$ cat src/rtl/cordic_pkg.sv
// Shared constants for the vectoring CORDIC: arctangent table in turn units,
// inverse CORDIC gain and the controller state type.
package cordic_pkg;

  typedef enum logic [1:0] {
    ST_IDLE,
    ST_ROT,
    ST_FIN,
    ST_DONE
  } cordic_state_t;

  // 1/K for the infinite-iteration CORDIC gain, Q0.32.
  localparam logic [31:0] INV_GAIN = 32'h9B74EDA8;

  // round(atan(2^-i) / (2*pi) * 2^40)
  localparam logic [63:0] ATAN40 [40] = '{
    64'd137438953472, 64'd81134951838,  64'd42869480287,  64'd21761217566,
    64'd10922836750,  64'd5466743129,   64'd2734038620,   64'd1367102738,
    64'd683561799,    64'd341782203,    64'd170891265,    64'd85445653,
    64'd42722829,     64'd21361415,     64'd10680707,     64'd5340354,
    64'd2670177,      64'd1335088,      64'd667544,       64'd333772,
    64'd166886,       64'd83443,        64'd41722,        64'd20861,
    64'd10430,        64'd5215,         64'd2608,         64'd1304,
    64'd652,          64'd326,          64'd163,          64'd81,
    64'd41,           64'd20,           64'd10,           64'd5,
    64'd3,            64'd1,            64'd1,            64'd0
  };

  // Table entry rounded to an accumulator where 2^zw is one full turn.
  function automatic logic [63:0] atan_entry(input logic [5:0] i, input int unsigned zw);
    return (ATAN40[i] + (64'd1 << (39 - zw))) >> (40 - zw);
  endfunction

endpackage

$ cat src/rtl/cordic_micro_rotation.sv
// One vectoring-mode micro-rotation: drives y toward zero and accumulates the
// rotated angle. Purely combinational; reused for every iteration.
module cordic_micro_rotation #(
  parameter int unsigned XW = 18,
  parameter int unsigned ZW = 19,
  parameter int unsigned SW = 4
) (
  input  logic signed [XW-1:0] x_i,
  input  logic signed [XW-1:0] y_i,
  input  logic        [ZW-1:0] z_i,
  input  logic        [SW-1:0] shift_i,
  input  logic        [ZW-1:0] atan_i,
  output logic signed [XW-1:0] x_o,
  output logic signed [XW-1:0] y_o,
  output logic        [ZW-1:0] z_o
);

  logic signed [XW-1:0] x_sh;
  logic signed [XW-1:0] y_sh;

  always_comb begin
    x_sh = x_i >>> shift_i;
    y_sh = y_i >>> shift_i;
    if (y_i[XW-1]) begin
      x_o = x_i - y_sh;
      y_o = y_i + x_sh;
      z_o = z_i - atan_i;
    end else begin
      x_o = x_i + y_sh;
      y_o = y_i - x_sh;
      z_o = z_i + atan_i;
    end
  end

endmodule

$ cat src/rtl/cordic_phase_mag.sv
// Iterative vectoring CORDIC: (x, y) -> phase in 2^WIDTH-per-turn code.
// Define CORDIC_PHASE_MAG_MAGNITUDE_EN to also produce gain-compensated magnitude.
module cordic_phase_mag
  import cordic_pkg::*;
#(
  parameter int unsigned WIDTH = 16,
  parameter int unsigned ITER  = WIDTH
) (
  input  logic                    clk,
  input  logic                    reset_n,
  input  logic                    s_valid,
  output logic                    s_ready,
  input  logic signed [WIDTH-1:0] s_x,
  input  logic signed [WIDTH-1:0] s_y,
  output logic                    m_valid,
  input  logic                    m_ready,
  output logic        [WIDTH-1:0] m_phase,
  output logic        [WIDTH-1:0] m_mag
);

  localparam int unsigned XW = WIDTH + 2;
  localparam int unsigned ZW = WIDTH + 3;
  localparam int unsigned CW = $clog2(ITER);
  localparam logic [CW-1:0] CNT_LAST = CW'(ITER - 1);

  cordic_state_t        state_q, state_d;
  logic signed [XW-1:0] x_q, x_d, y_q, y_d;
  logic        [ZW-1:0] z_q, z_d;
  logic        [CW-1:0] cnt_q, cnt_d;
  logic                 zero_q, zero_d;
  logic     [WIDTH-1:0] phase_q, phase_d;

  logic signed [XW-1:0] sx_ext, sy_ext, x_rot, y_rot;
  logic        [ZW-1:0] z_rot, atan_i, z_rnd;

  assign sx_ext = {{2{s_x[WIDTH-1]}}, s_x};
  assign sy_ext = {{2{s_y[WIDTH-1]}}, s_y};
  assign atan_i = ZW'(atan_entry(6'(cnt_q), ZW));
  assign z_rnd  = z_q + ZW'(4);

  cordic_micro_rotation #(
    .XW(XW),
    .ZW(ZW),
    .SW(CW)
  ) u_rot (
    .x_i    (x_q),
    .y_i    (y_q),
    .z_i    (z_q),
    .shift_i(cnt_q),
    .atan_i (atan_i),
    .x_o    (x_rot),
    .y_o    (y_rot),
    .z_o    (z_rot)
  );

`ifdef CORDIC_PHASE_MAG_MAGNITUDE_EN
  localparam int unsigned PW = XW + 32;
  logic             fin2_q, fin2_d;
  logic [WIDTH-1:0] magc_q, magc_d, mag_q, mag_d;
  logic [PW-1:0]    prod;
  logic [XW-1:0]    mag_full;
  logic [WIDTH-1:0] mag_sat;

  // x is non-negative after the pre-fold, so it is scaled as unsigned.
  always_comb begin
    prod     = PW'($unsigned(x_q)) * PW'(INV_GAIN) + (PW'(1) << 31);
    mag_full = XW'(prod >> 32);
    mag_sat  = (|mag_full[XW-1:WIDTH]) ? '1 : mag_full[WIDTH-1:0];
  end
  assign m_mag = mag_q;
`else
  assign m_mag = '0;
`endif

  always_comb begin
    state_d = state_q;
    x_d     = x_q;
    y_d     = y_q;
    z_d     = z_q;
    cnt_d   = cnt_q;
    zero_d  = zero_q;
    phase_d = phase_q;
`ifdef CORDIC_PHASE_MAG_MAGNITUDE_EN
    fin2_d  = fin2_q;
    magc_d  = magc_q;
    mag_d   = mag_q;
`endif
    case (state_q)
      ST_IDLE: begin
        if (s_valid) begin
          zero_d  = (s_x == '0) && (s_y == '0);
          cnt_d   = '0;
          state_d = ST_ROT;
          // Left half-plane: rotate by half a turn so CORDIC convergence holds.
          if (s_x[WIDTH-1]) begin
            x_d = -sx_ext;
            y_d = -sy_ext;
            z_d = {1'b1, {(ZW-1){1'b0}}};
          end else begin
            x_d = sx_ext;
            y_d = sy_ext;
            z_d = '0;
          end
        end
      end
      ST_ROT: begin
        x_d   = x_rot;
        y_d   = y_rot;
        z_d   = z_rot;
        cnt_d = cnt_q + 1'b1;
        if (cnt_q == CNT_LAST) state_d = ST_FIN;
      end
      ST_FIN: begin
`ifdef CORDIC_PHASE_MAG_MAGNITUDE_EN
        if (!fin2_q) begin
          magc_d = mag_sat;
          fin2_d = 1'b1;
        end else begin
          phase_d = zero_q ? '0 : WIDTH'(z_rnd >> 3);
          mag_d   = zero_q ? '0 : magc_q;
          fin2_d  = 1'b0;
          state_d = ST_DONE;
        end
`else
        phase_d = zero_q ? '0 : WIDTH'(z_rnd >> 3);
        state_d = ST_DONE;
`endif
      end
      ST_DONE: begin
        if (m_ready) state_d = ST_IDLE;
      end
      default: state_d = ST_IDLE;
    endcase
  end

  always_ff @(posedge clk or negedge reset_n) begin
    if (!reset_n) begin
      state_q <= ST_IDLE;
      x_q     <= '0;
      y_q     <= '0;
      z_q     <= '0;
      cnt_q   <= '0;
      zero_q  <= 1'b0;
      phase_q <= '0;
`ifdef CORDIC_PHASE_MAG_MAGNITUDE_EN
      fin2_q  <= 1'b0;
      magc_q  <= '0;
      mag_q   <= '0;
`endif
    end else begin
      state_q <= state_d;
      x_q     <= x_d;
      y_q     <= y_d;
      z_q     <= z_d;
      cnt_q   <= cnt_d;
      zero_q  <= zero_d;
      phase_q <= phase_d;
`ifdef CORDIC_PHASE_MAG_MAGNITUDE_EN
      fin2_q  <= fin2_d;
      magc_q  <= magc_d;
      mag_q   <= mag_d;
`endif
    end
  end

  assign s_ready = (state_q == ST_IDLE);
  assign m_valid = (state_q == ST_DONE);
  assign m_phase = phase_q;

endmodule

$ cat config.mk
export PLATFORM = asap7
export DESIGN_NAME = cordic_phase_mag
export DESIGN_NICKNAME = d
export VERILOG_FILES = /design/src/rtl/cordic_pkg.sv /design/src/rtl/cordic_micro_rotation.sv /design/src/rtl/cordic_phase_mag.sv
export SDC_FILE = /design/constraint.sdc
export NUM_CORES = 1
export LEC_CHECK = 0
export ABC_CLOCK_PERIOD_IN_PS = 820
export BUFFER_PORTS_ARGS = -buffer_cell BUFx2_ASAP7_75t_R
export CAP_MARGIN = 20
export CORE_MARGIN = 1
export CORE_UTILIZATION = 54
export CORNER = TC
export CTS_CLUSTER_DIAMETER = 10
export DETAILED_ROUTE_END_ITERATION = 16
export HOLD_SLACK_MARGIN = 12.0
export PLACE_DENSITY = 0.81
export RECOVER_POWER = 100
export SLEW_MARGIN = 10
export SYNTH_ARGS = -nofsm -noshare
export SYNTH_HDL_FRONTEND = slang
export SYNTH_SLANG_ARGS = --single-unit
$ cat constraint.sdc
# times in ps, capacitances in fF
create_clock -name clk -period 820 [get_ports clk]
set_input_delay 0 -clock clk [delete_from_list [all_inputs] [get_ports clk]]
set_output_delay 0 -clock clk [all_outputs]
set_load 2 [all_outputs]
==> results of run 1 <==
-- stage by stage --
| step | util (%) | hold slack [ps] | setup WS, ps |
|---|---|---|---|
| finish | 59.3 | 14.1 | 6.80 |
| global route | 59.3 | 12.1 | 11.1 |
| CTS | 59.2 | 12.3 | 29.2 |
| detailed placement | 56.0 | 20.5 | 74.4 |
| global placement | 56.0 | 18.7 | 88.5 |
| floorplan | - | -21.2 | 35.6 |
-- area by class of cell --
| type | instances | area share (%) |
|---|---|---|
| Clock buffer | 10 | 0.587 |
| Clock inverter | 6 | 0.443 |
| Inverter | 78 | 1.82 |
| Multi-Input combinational cell | 1163 | 70.0 |
| Sequential cell | 78 | 15.5 |
| Tap cell | 132 | 2.01 |
| Tie cell | 94 | 2.15 |
| Timing Repair Buffer | 188 | 7.52 |
-- Yosys cell counts, types with 7 or more instances --
library cell    n  area, um2
AO31x2          8       1.87
AND3x1         56       4.90
AOI221x1        7       1.43
AOI21x1        27       3.15
OAI22x1        21       3.06
AOI22x1        18       2.62
XOR2x2         26       4.17
DFFASRHQNx1    78       29.6
AO22x1          7      0.919
MAJx2          29       3.81
OA211x2        76       8.86
OA31x2         14       3.06
AND2x2         91       7.96
AOI211x1       14       2.45
OA21x2         84       8.57
OR2x2          47       4.11
NAND2x1       104       9.10
AO21x1        105       9.19
AND4x1         14       1.43
NAND3x1        13       2.08
NOR3x1          9       1.44
XNOR2x2       101       16.2
OR3x1          90       7.87
INVx1          76       3.32
AO32x1         15       1.75
AO221x1        17       2.48
OR4x1          17       1.74
AO211x2        17       3.97
OAI21x1        54       6.30
BUFx2         122       8.89
NOR2x1         52       4.55
-- worst min path at each step --
stage	to	slack, ps	depth (start not counted)
floorplan	cnt_q[0]$_DFFE_PN0P_	-21	0
global placement	state_q[1]$_DFFE_PN0P_	19	2
detailed placement	state_q[1]$_DFFE_PN0P_	21	2
CTS	m_phase[7]$_DFFE_PN0P_	12	5
global route	x_q[3]$_DFFE_PN0P_	12	5
finish	m_phase[15]$_DFFE_PN0P_	14	5
-- what timing repair did --
item,CTS,global route
endpoints found under the hold margin,68,0
endpoints found under the setup margin,0,1
hold buffers,114,0
setup buffers,0,3
-- worst reg2reg max path, stage by stage (launching register included) --
cell	delay (ps)
DFFASRHQNx1	70
BUFx10	39
INVx3	94
BUFx2	48
AND2x2	30
AO32x1	33
AOI21x1	19
AO22x1	53
OR4x2	83
AOI21x1	32
NOR2x2	22
XNOR2x1	33
OR4x1	48
OA211x2	39
OA21x2	30
XNOR2x1	24
OA33x2	38
BUFx2	22
OAI22x1	12
BUFx2	26
-- logic make-up after synthesis --
group | share of synthesized area [%]
buffers and inverters | 8.07
and+or+nand+nor | 26.0
DFF | 16.6
other | 0.0492
xor gates and xnor gates | 11.8
adders and majority gates | 2.60
AOI/OAI and AO/OA | 34.9
-- flip-flops by register name (all words and copies together) (netlist names) --
signal and flops:
z_q 19, x_q 18, y_q 18, m_phase 16, cnt_q 4, state_q 2
zero_q 1
-- routing by layer --
| metal | up-vias | track usage [%] | routed length (um) |
|---|---|---|---|
| M7 | - | 0 | 0 |
| M6 | 0 | 0 | 0 |
| M5 | 0 | 2.16 | 72 |
| M4 | 57 | 2.70 | 396 |
| M3 | 893 | 25.6 | 2090 |
| M2 | 7895 | 24.5 | 1330 |
| M1 | 5425 | - | - |
==> results by group, run 1 <==
Critical path
  – Max incr delay on CP: 82 ps
  – Crit path to: x_q[15]$_DFFE_PN0P_
  – Crit-path most repeated cell: BUFx2
  – Critical Path RT: 873 ps
  – Cell class contributing the biggest share of worst-path delay: compound AO/OA/AOI/OAI gates
  – Reg2reg start: cnt_q[1]$_DFFE_PN0P_
  – R2r worst-path depth: 19
  – Worst setup EP type: flip-flop
  – Worst path slowest cell: OR4x2
  – Reg2reg setup slack: 7 ps
  – WS Path Type: flip-flop to flip-flop
  – CP Launch Point: cnt_q[1]$_DFFE_PN0P_
  – Crit-path max FO: 81
  – Critical path buffer and inverter count: 5
  – Crit path arrival time: 866 ps
  – CP cell instances: BUFx10 -> INVx3 -> BUFx2 -> AND2x2 -> AO32x1 -> AOI21x1 -> AO22x1 -> OR4x2 -> AOI21x1 -> NOR2x2 -> XNOR2x1 -> OR4x1 -> OA211x2 -> OA21x2 -> XNOR2x1 -> OA33x2 -> BUFx2 -> OAI22x1 -> BUFx2
  – WP depth: 19
  – Setup crit start kind: flip-flop
  – Reg2reg end: x_q[15]$_DFFE_PN0P_

Layout
  – Combined area of the multi-input logic cells: 134 um2
  – Most frequent cells in the layout: BUFx2, AO21x1, NAND2x1
  – Syn-to-layout area delta: 7.50%
  – Final instance area: 191 um2
  – # fillers: 1728
  – Register Area: 29.6 um2
  – Nets@finish: 1652
  – Fraction of layout cells with a size suffix above 1: 44.3%
  – Commonest non-fill, non-tap cell in the layout: BUFx2
  – Final non-filler cell total: 1749
  – Antenna Cells: 0

Placed design
  – Final Wtd Congestion: 0.619
  – Inst Count DP: 1616
  – Port Buffers: 53
  – DP Area: 181 um2
  – DP HPWL: 2870 um

Flow run
  – Max Cap Violations: 0

Timing
  – Max Slew Vio Count: 0
  – F_max: 1.23 GHz
  – Max-slew headroom: 27.8%
  – # setup viols final: 0
  – Slew @ Worst Pin: 231 ps
  – Min Tclk post-route: 813 ps
  – Final hold viol count: 0
  – Period Utilization, post-route: 99.2%
  – RSZ-0062 raised after global routing: false
  – Worst Skew: 6.32 ps
  – Setup TNS: 0 ps

CTS
  – CTS max path bufs: 2
  – CTS root buf: BUFx4
  – CTS resizes: 0
  – H-tree depth: 3
  – CTS tree: built
  – Reg clk slew, reported paths: 32 ps
  – Clock Sinks: 78
  – Total CTS buffers: 9
  – Worst-Skew Late Latency: 71 ps

Routing
  – # DRC: 0
  – DR pass1 iterations: 4
  – DRT iter0 DRCs: 398
  – Total number of vias: 14300
  – Final WL: 3900 um
  – Via/cell ratio: 8.16
  – Post-route ant nets: 0
  – Wire per inst: 2.23 um

Floorplan
  – Die height: 20.1 um
  – Row count: 66
  – Die area: 406 um2
  – Starting density of the core: 55.1%
  – I/O pin count: 70
  – Chip Width: 20.1 um
  – Core footprint: 322 um2

Logic synthesis
  – Synth warnings: 1
  – Sequential element share of the synthesized area: 16.6%
  – Syn_area_per_cell: 0.122 um2
  – Primary FF master, synth: DFFASRHQNx1
  – Gate Count Post-Synth: 1456
  – Share of flip-flops with an asynchronous set or reset: 100%
  – Synth Cell Area: 178 um2
  – Register bit count reported by yosys: 78
  – Unique cell type count in the Yosys netlist: 50

Status
  – Outcome: finished, final reports clean

GRT
  – Vias in the first global route: 12800
  – Total gr overflow: 0
  – Pin count of the biggest net entering global routing: 82
  – Tot GR Track Use: 11.4%
  – Global-route wire length before repair: 6140 um

Worst hold path
  – Worst Hold Class: input pin to async pin
Power of run 1 is not shown: default switching activity piles up to over one toggle a cycle in this logic, so the estimate is an artifact.
==> run 2: changes to the inputs <==
--- a/config.mk
+++ b/config.mk
@@ -5,7 +5,7 @@
 export SDC_FILE = /design/constraint.sdc
 export NUM_CORES = 1
 export LEC_CHECK = 0
-export ABC_CLOCK_PERIOD_IN_PS = 820
+export ABC_CLOCK_PERIOD_IN_PS = 920
 export BUFFER_PORTS_ARGS = -buffer_cell BUFx2_ASAP7_75t_R
 export CAP_MARGIN = 20
 export CORE_MARGIN = 1
@@ -13,7 +13,7 @@
 export CORNER = TC
 export CTS_CLUSTER_DIAMETER = 10
 export DETAILED_ROUTE_END_ITERATION = 16
-export HOLD_SLACK_MARGIN = 12.0
+export HOLD_SLACK_MARGIN = 8.0
 export PLACE_DENSITY = 0.81
 export RECOVER_POWER = 100
 export SLEW_MARGIN = 10
==> constraint.sdc (replaced) <==
# times in ps, capacitances in fF
create_clock -name clk -period 920 [get_ports clk]
set_input_delay 0 -clock clk [delete_from_list [all_inputs] [get_ports clk]]
set_output_delay 0 -clock clk [all_outputs]
set_load 2 [all_outputs]
==> run 2 against run 1 <==
Compared with the run above:
- worst setup slack better by 53 ps
- sequential cell count unchanged
- register-to-register slack better by 53 ps
- largest cell class unchanged
- die area unchanged
- worst hold slack worse by 3.7 ps
- fmax down 5.4%
- cell count down 0.80%
- critical endpoint unchanged
- clock-buffer cell count down 1
- sequential share of layout area up 0.069 points
==> results by group, run 2 (synthesized netlist as in run 1, its figures left out) <==
Layout
  – Final instance area: 190 um2
  – Most frequent cells in the layout: BUFx2, AO21x1, NAND2x1
  – Core Util, Final: 59.0%
  – Largest register FFs: 19
  – Largest register by flop count: z_q
  – # fillers: 1721
  – Syn-to-layout area delta: 7.02%
  – Antenna Cells: 0
  – Commonest non-fill, non-tap cell in the layout: BUFx2
  – Regs by FF count: z_q (19), x_q (18), y_q (18)
  – Fraction of layout cells with a size suffix above 1: 43.8%
  – Nets@finish: 1638

GRT
  – Global-route wire length before repair: 6220 um
  – Vias in the first global route: 12700
  – Pin count of the biggest net entering global routing: 76
  – Tot GR Track Use: 11.5%
  – Total gr overflow: 0

Floorplan
  – Die height: 20.1 um
  – I/O pin count: 70
  – Row count: 66
  – Starting density of the core: 55.1%
  – Core footprint: 322 um2
  – Chip Width: 20.1 um
  – Die area: 406 um2

CTS
  – CTS resizes: 0
  – Reg clk slew, reported paths: 32 ps
  – CTS max path bufs: 2
  – Clock Sinks: 78
  – CTS root buf: BUFx4
  – CTS tree: built
  – CTS Hold Bufs: 105
  – Worst-Skew Late Latency: 72 ps
  – Total CTS buffers: 9
  – H-tree depth: 3
  – Postcts setup bufs: 0

Timing
  – Max-slew headroom: 16.0%
  – Worst Skew: 6.14 ps
  – Final hold viol count: 0
  – RSZ-0062 raised after global routing: false
  – Slew @ Worst Pin: 269 ps
  – Period Utilization, post-route: 93.5%
  – F_max: 1.16 GHz
  – Worst hold slack: 10.4 ps
  – Setup TNS: 0 ps
  – Max Slew Vio Count: 0
  – # setup viols final: 0
  – Min Tclk post-route: 860 ps

Routing
  – Via/cell ratio: 8.17
  – Post-route ant nets: 0
  – Wire per inst: 2.26 um
  – Final WL: 3920 um
  – DR pass1 iterations: 4
  – Total number of vias: 14200
  – # DRC: 0
  – DRT iter0 DRCs: 420

Placed design
  – Port Buffers: 53
  – DP HPWL: 2870 um
  – DP Area: 180 um2
  – Final Wtd Congestion: 0.630

Critical path
  – Crit path arrival time: 916 ps
  – Max incr delay on CP: 127 ps
  – Worst path slowest cell: BUFx2
  – Setup crit start kind: flip-flop
  – WS Path Type: flip-flop to flip-flop
  – Critical Path RT: 976 ps
  – CP cell instances: BUFx2 -> AND2x2 -> AND2x2 -> AOI22x1 -> AND2x2 -> AO22x1 -> OR4x2 -> AOI21x1 -> NOR2x2 -> XNOR2x1 -> OR4x1 -> OA211x2 -> OA21x2 -> XNOR2x1 -> OA33x2 -> BUFx2 -> OAI22x1 -> BUFx2
  – Crit-path max FO: 59
  – Worst setup EP type: flip-flop

Status
  – Outcome: finished, final reports clean

Flow run
  – Max Cap Violations: 0

Worst hold path
  – Worst Hold Class: input pin to async pin
-- run 2: changes by cell type in the layout (fill, tap and decap cells not counted), sizes merged --
cell	before	now
CKINVDC	1	4
INV	83	81
BUF	198	183
-- run 2: stage by stage --
stage	instances	worst slack, ps
after floorplan	1548	136
after global placement	1612	146
after detailed placement	1612	136
final	1735	60.0
after CTS	1733	96.3
after global routing	1735	49.5
-- run 2: worst max-delay path: cells and delay by family, from the launching register on --
kind / cells / cell delay (ps)
flops: 1 / 90
compound gates: 7 / 207
buf+inv: 3 / 175
simple gates: 6 / 291
xor+xnor: 2 / 58
-- run 2: area by class of cell --
class                           count  area, um2  share of cell area, %
Clock buffer                        9      0.919                  0.483
Clock inverter                      7       1.62                  0.851
Inverter                           78       3.47                   1.82
Multi-Input combinational cell   1163        134                   70.3
Sequential cell                    78       29.6                   15.5
Tap cell                          132       3.85                   2.02
Tie cell                           94       4.11                   2.16
Timing Repair Buffer              174       12.9                   6.81
-- run 2: path summary, 6_finish.rpt --
| path | slack (ps) | endpoint | cells after the start | from |
|---|---|---|---|---|
| hold / removal | 10 | z_q[16]$_DFFE_PN0P_ | 5 | reset_n |
| setup / recovery | 60 | x_q[15]$_DFFE_PN0P_ | 18 | cnt_q[3]$_DFFE_PN0P_ |
| min in group clk | 11 | x_q[10]$_DFFE_PN0P_ | 5 | s_valid |
| max in group asynchronous | 816 | x_q[6]$_DFFE_PN0P_ | 6 | reset_n |
| hold reg to reg | 55 | m_phase[4]$_DFFE_PN0P_ | 1 | m_phase[4]$_DFFE_PN0P_ |
| setup reg to reg | 60 | x_q[15]$_DFFE_PN0P_ | 18 | cnt_q[3]$_DFFE_PN0P_ |
-- run 2: metal layers --
metal	vias up	routed length [um]	global-route usage [%]
M1	5397	-	-
M2	7800	1340	26.0
M3	909	2060	25.1
M4	74	440	2.64
M5	0	72	1.79
M6	0	0	0
M7	-	0	0
Power of run 2 is left out for the same reason.
==> run 3: changes to the inputs <==
--- a/config.mk
+++ b/config.mk
@@ -5,7 +5,7 @@
 export SDC_FILE = /design/constraint.sdc
 export NUM_CORES = 1
 export LEC_CHECK = 0
-export ABC_CLOCK_PERIOD_IN_PS = 920
+export ABC_CLOCK_PERIOD_IN_PS = 865
 export BUFFER_PORTS_ARGS = -buffer_cell BUFx2_ASAP7_75t_R
 export CAP_MARGIN = 20
 export CORE_MARGIN = 1
==> constraint.sdc (replaced) <==
# times in ps, capacitances in fF
create_clock -name clk -period 865 [get_ports clk]
set_input_delay 0 -clock clk [delete_from_list [all_inputs] [get_ports clk]]
set_output_delay 0 -clock clk [all_outputs]
set_load 2 [all_outputs]
==> run 3 against run 2 <==
Compared with the run above:
- sequential cell count unchanged
- critical path depth stayed put
- sequential share of layout area is 0.11 points higher
- non-clock buffer count fell by 6
- global-route usage hardly changed
- fmax rose by 5.9%
- clock-buffer cell count up 2
- core utilization down 0.40 points
- worst hold slack worse by 0.073 ps
- worst setup slack lost 6.9 ps
- final area decreased by 0.68%
- wire length is 1.2% higher
==> results by group, run 3 (synthesized netlist as in run 1, its figures left out) <==
Flow run
  – Max Cap Violations: 0

Layout
  – Antenna Cells: 0
  – Largest register by flop count: z_q
  – Final non-filler cell total: 1728
  – # fillers: 1684
  – Regs by FF count: z_q (19), x_q (18), y_q (18)
  – Commonest non-fill, non-tap cell in the layout: BUFx2
  – Fraction of layout cells with a size suffix above 1: 43.5%
  – Nets@finish: 1632
  – Largest register FFs: 19
  – Syn-to-layout area delta: 6.29%
  – Most frequent cells in the layout: BUFx2, AO21x1, NAND2x1

Critical path
  – Worst setup EP type: flip-flop
  – Crit-path max FO: 79
  – Crit path arrival time: 866 ps
  – WS Path Type: flip-flop to flip-flop
  – Setup crit start kind: flip-flop
  – Critical path buffer and inverter count: 3
  – Worst path slowest cell: DFFASRHQNx1
  – CP cell instances: BUFx6f -> NAND2x1 -> OA211x2 -> OR3x1 -> AO32x1 -> OR5x1 -> OR4x2 -> AOI21x1 -> NOR2x2 -> XNOR2x1 -> OR4x1 -> OA211x2 -> OA21x2 -> XNOR2x1 -> OA33x2 -> BUFx2 -> OAI22x1 -> BUFx2
  – Cell class contributing the biggest share of worst-path delay: simple AND/OR/NAND/NOR gates
  – Critical Path RT: 919 ps
  – Max incr delay on CP: 98 ps

Timing
  – Period Utilization, post-route: 93.9%
  – # setup viols final: 0
  – Max-slew headroom: 15.7%
  – Max Slew Vio Count: 0
  – Min Tclk post-route: 812 ps
  – Slew @ Worst Pin: 270 ps
  – Worst hold slack: 10.3 ps
  – F_max: 1.23 GHz
  – Setup TNS: 0 ps
  – Worst Skew: 6.69 ps
  – Final hold viol count: 0
  – RSZ-0062 raised after global routing: false
  – Final WS setup: 53.1 ps

Routing
  – DR pass1 iterations: 4
  – Final WL: 3960 um
  – # DRC: 0
  – Total number of vias: 14300
  – Wire per inst: 2.29 um
  – Via/cell ratio: 8.26
  – DRT iter0 DRCs: 449
  – Post-route ant nets: 0

GRT
  – Tot GR Track Use: 11.5%
  – Vias in the first global route: 12800
  – Pin count of the biggest net entering global routing: 80
  – Total gr overflow: 0
  – M2 usage: 25.5%
  – Global routing usage on M3: 25.3%
  – M4 usage: 2.33%
  – Global-route wire length before repair: 6160 um
  – Layer with the highest usage: M2

Floorplan
  – Die height: 20.1 um
  – Row count: 66
  – Die area: 406 um2
  – I/O pin count: 70
  – Core footprint: 322 um2
  – Starting density of the core: 55.1%
  – Chip Width: 20.1 um

CTS
  – Total CTS buffers: 9
  – CTS tree: built
  – Reg clk slew, reported paths: 28 ps
  – CTS root buf: BUFx4
  – Postcts setup bufs: 0
  – Worst-Skew Late Latency: 72 ps
  – CTS max path bufs: 2
  – H-tree depth: 3
  – Clock Sinks: 78

Worst hold path
  – Worst Hold Class: input pin to flip-flop

Status
  – Outcome: finished, final reports clean

Placed design
  – Final Wtd Congestion: 0.643
  – Placement Setup Slack: 109 ps
  – Port Buffers: 53
  – DP HPWL: 2870 um
  – Inst Count DP: 1612
run 3: changes by cell type in the layout (fill, tap and decap cells not counted), moves of 2 or more:
cell | before | now
BUFx3 | 8 | 6
BUFx6f | 2 | 4
CKINVDCx5p33 | 2 | 0
CKINVDCx6p67 | 2 | 0
BUFx2 | 164 | 159
run 3: stage by stage:
stage / area (um2) / util (%)
3_5_place_dp: 180 / 55.9
4_1_cts: 189 / 58.5
3_3_place_gp: 180 / 55.9
5_1_grt: 189 / 58.6
6_report: 189 / 58.6
2_1_floorplan: 182 / -
run 3: worst paths after layout:
path / startpoint / endpoint / slack, ps / cells after the start
max: cnt_q[1]$_DFFE_PN0P_ / x_q[15]$_DFFE_PN0P_ / 53 / 18
min: s_x[14] / x_q[14]$_DFFE_PN0P_ / 10 / 6
max reg2reg: cnt_q[1]$_DFFE_PN0P_ / x_q[15]$_DFFE_PN0P_ / 53 / 18
min reg2reg: m_phase[5]$_DFFE_PN0P_ / m_phase[5]$_DFFE_PN0P_ / 55 / 1
max in group asynchronous: reset_n / x_q[6]$_DFFE_PN0P_ / 721 / 8
min in group asynchronous: reset_n / m_phase[13]$_DFFE_PN0P_ / 18 / 7
run 3: timing repair:
action,4_1_cts,5_1_grt
hold buffers,95,4
gates resized for setup,0,0
endpoints found under the hold margin,115,22
endpoints found under the setup margin,0,0
run 3: metal layers:
layer	wire, um	vias to the layer above
M5	77	0
M3	2110	933
M6	0	0
M1	-	5383
M7	0	-
M4	421	82
M2	1360	7881
run 3: worst min-delay path: stages:
cell     delay [ps]
BUFx2            13
BUFx2            16
BUFx2            20
XNOR2x2          23
AOI22x1           9
OA21x2           17
run 3: area by class of cell:
type	instances	area, um2	area share, %
Tie cell	94	4.11	2.18
Timing Repair Buffer	168	12.6	6.68
Clock buffer	11	1.20	0.633
Tap cell	132	3.85	2.04
Clock inverter	4	0.379	0.201
Sequential cell	78	29.6	15.6
Inverter	78	3.47	1.84
Multi-Input combinational cell	1163	134	70.8
Power of run 3 is left out for the same reason.
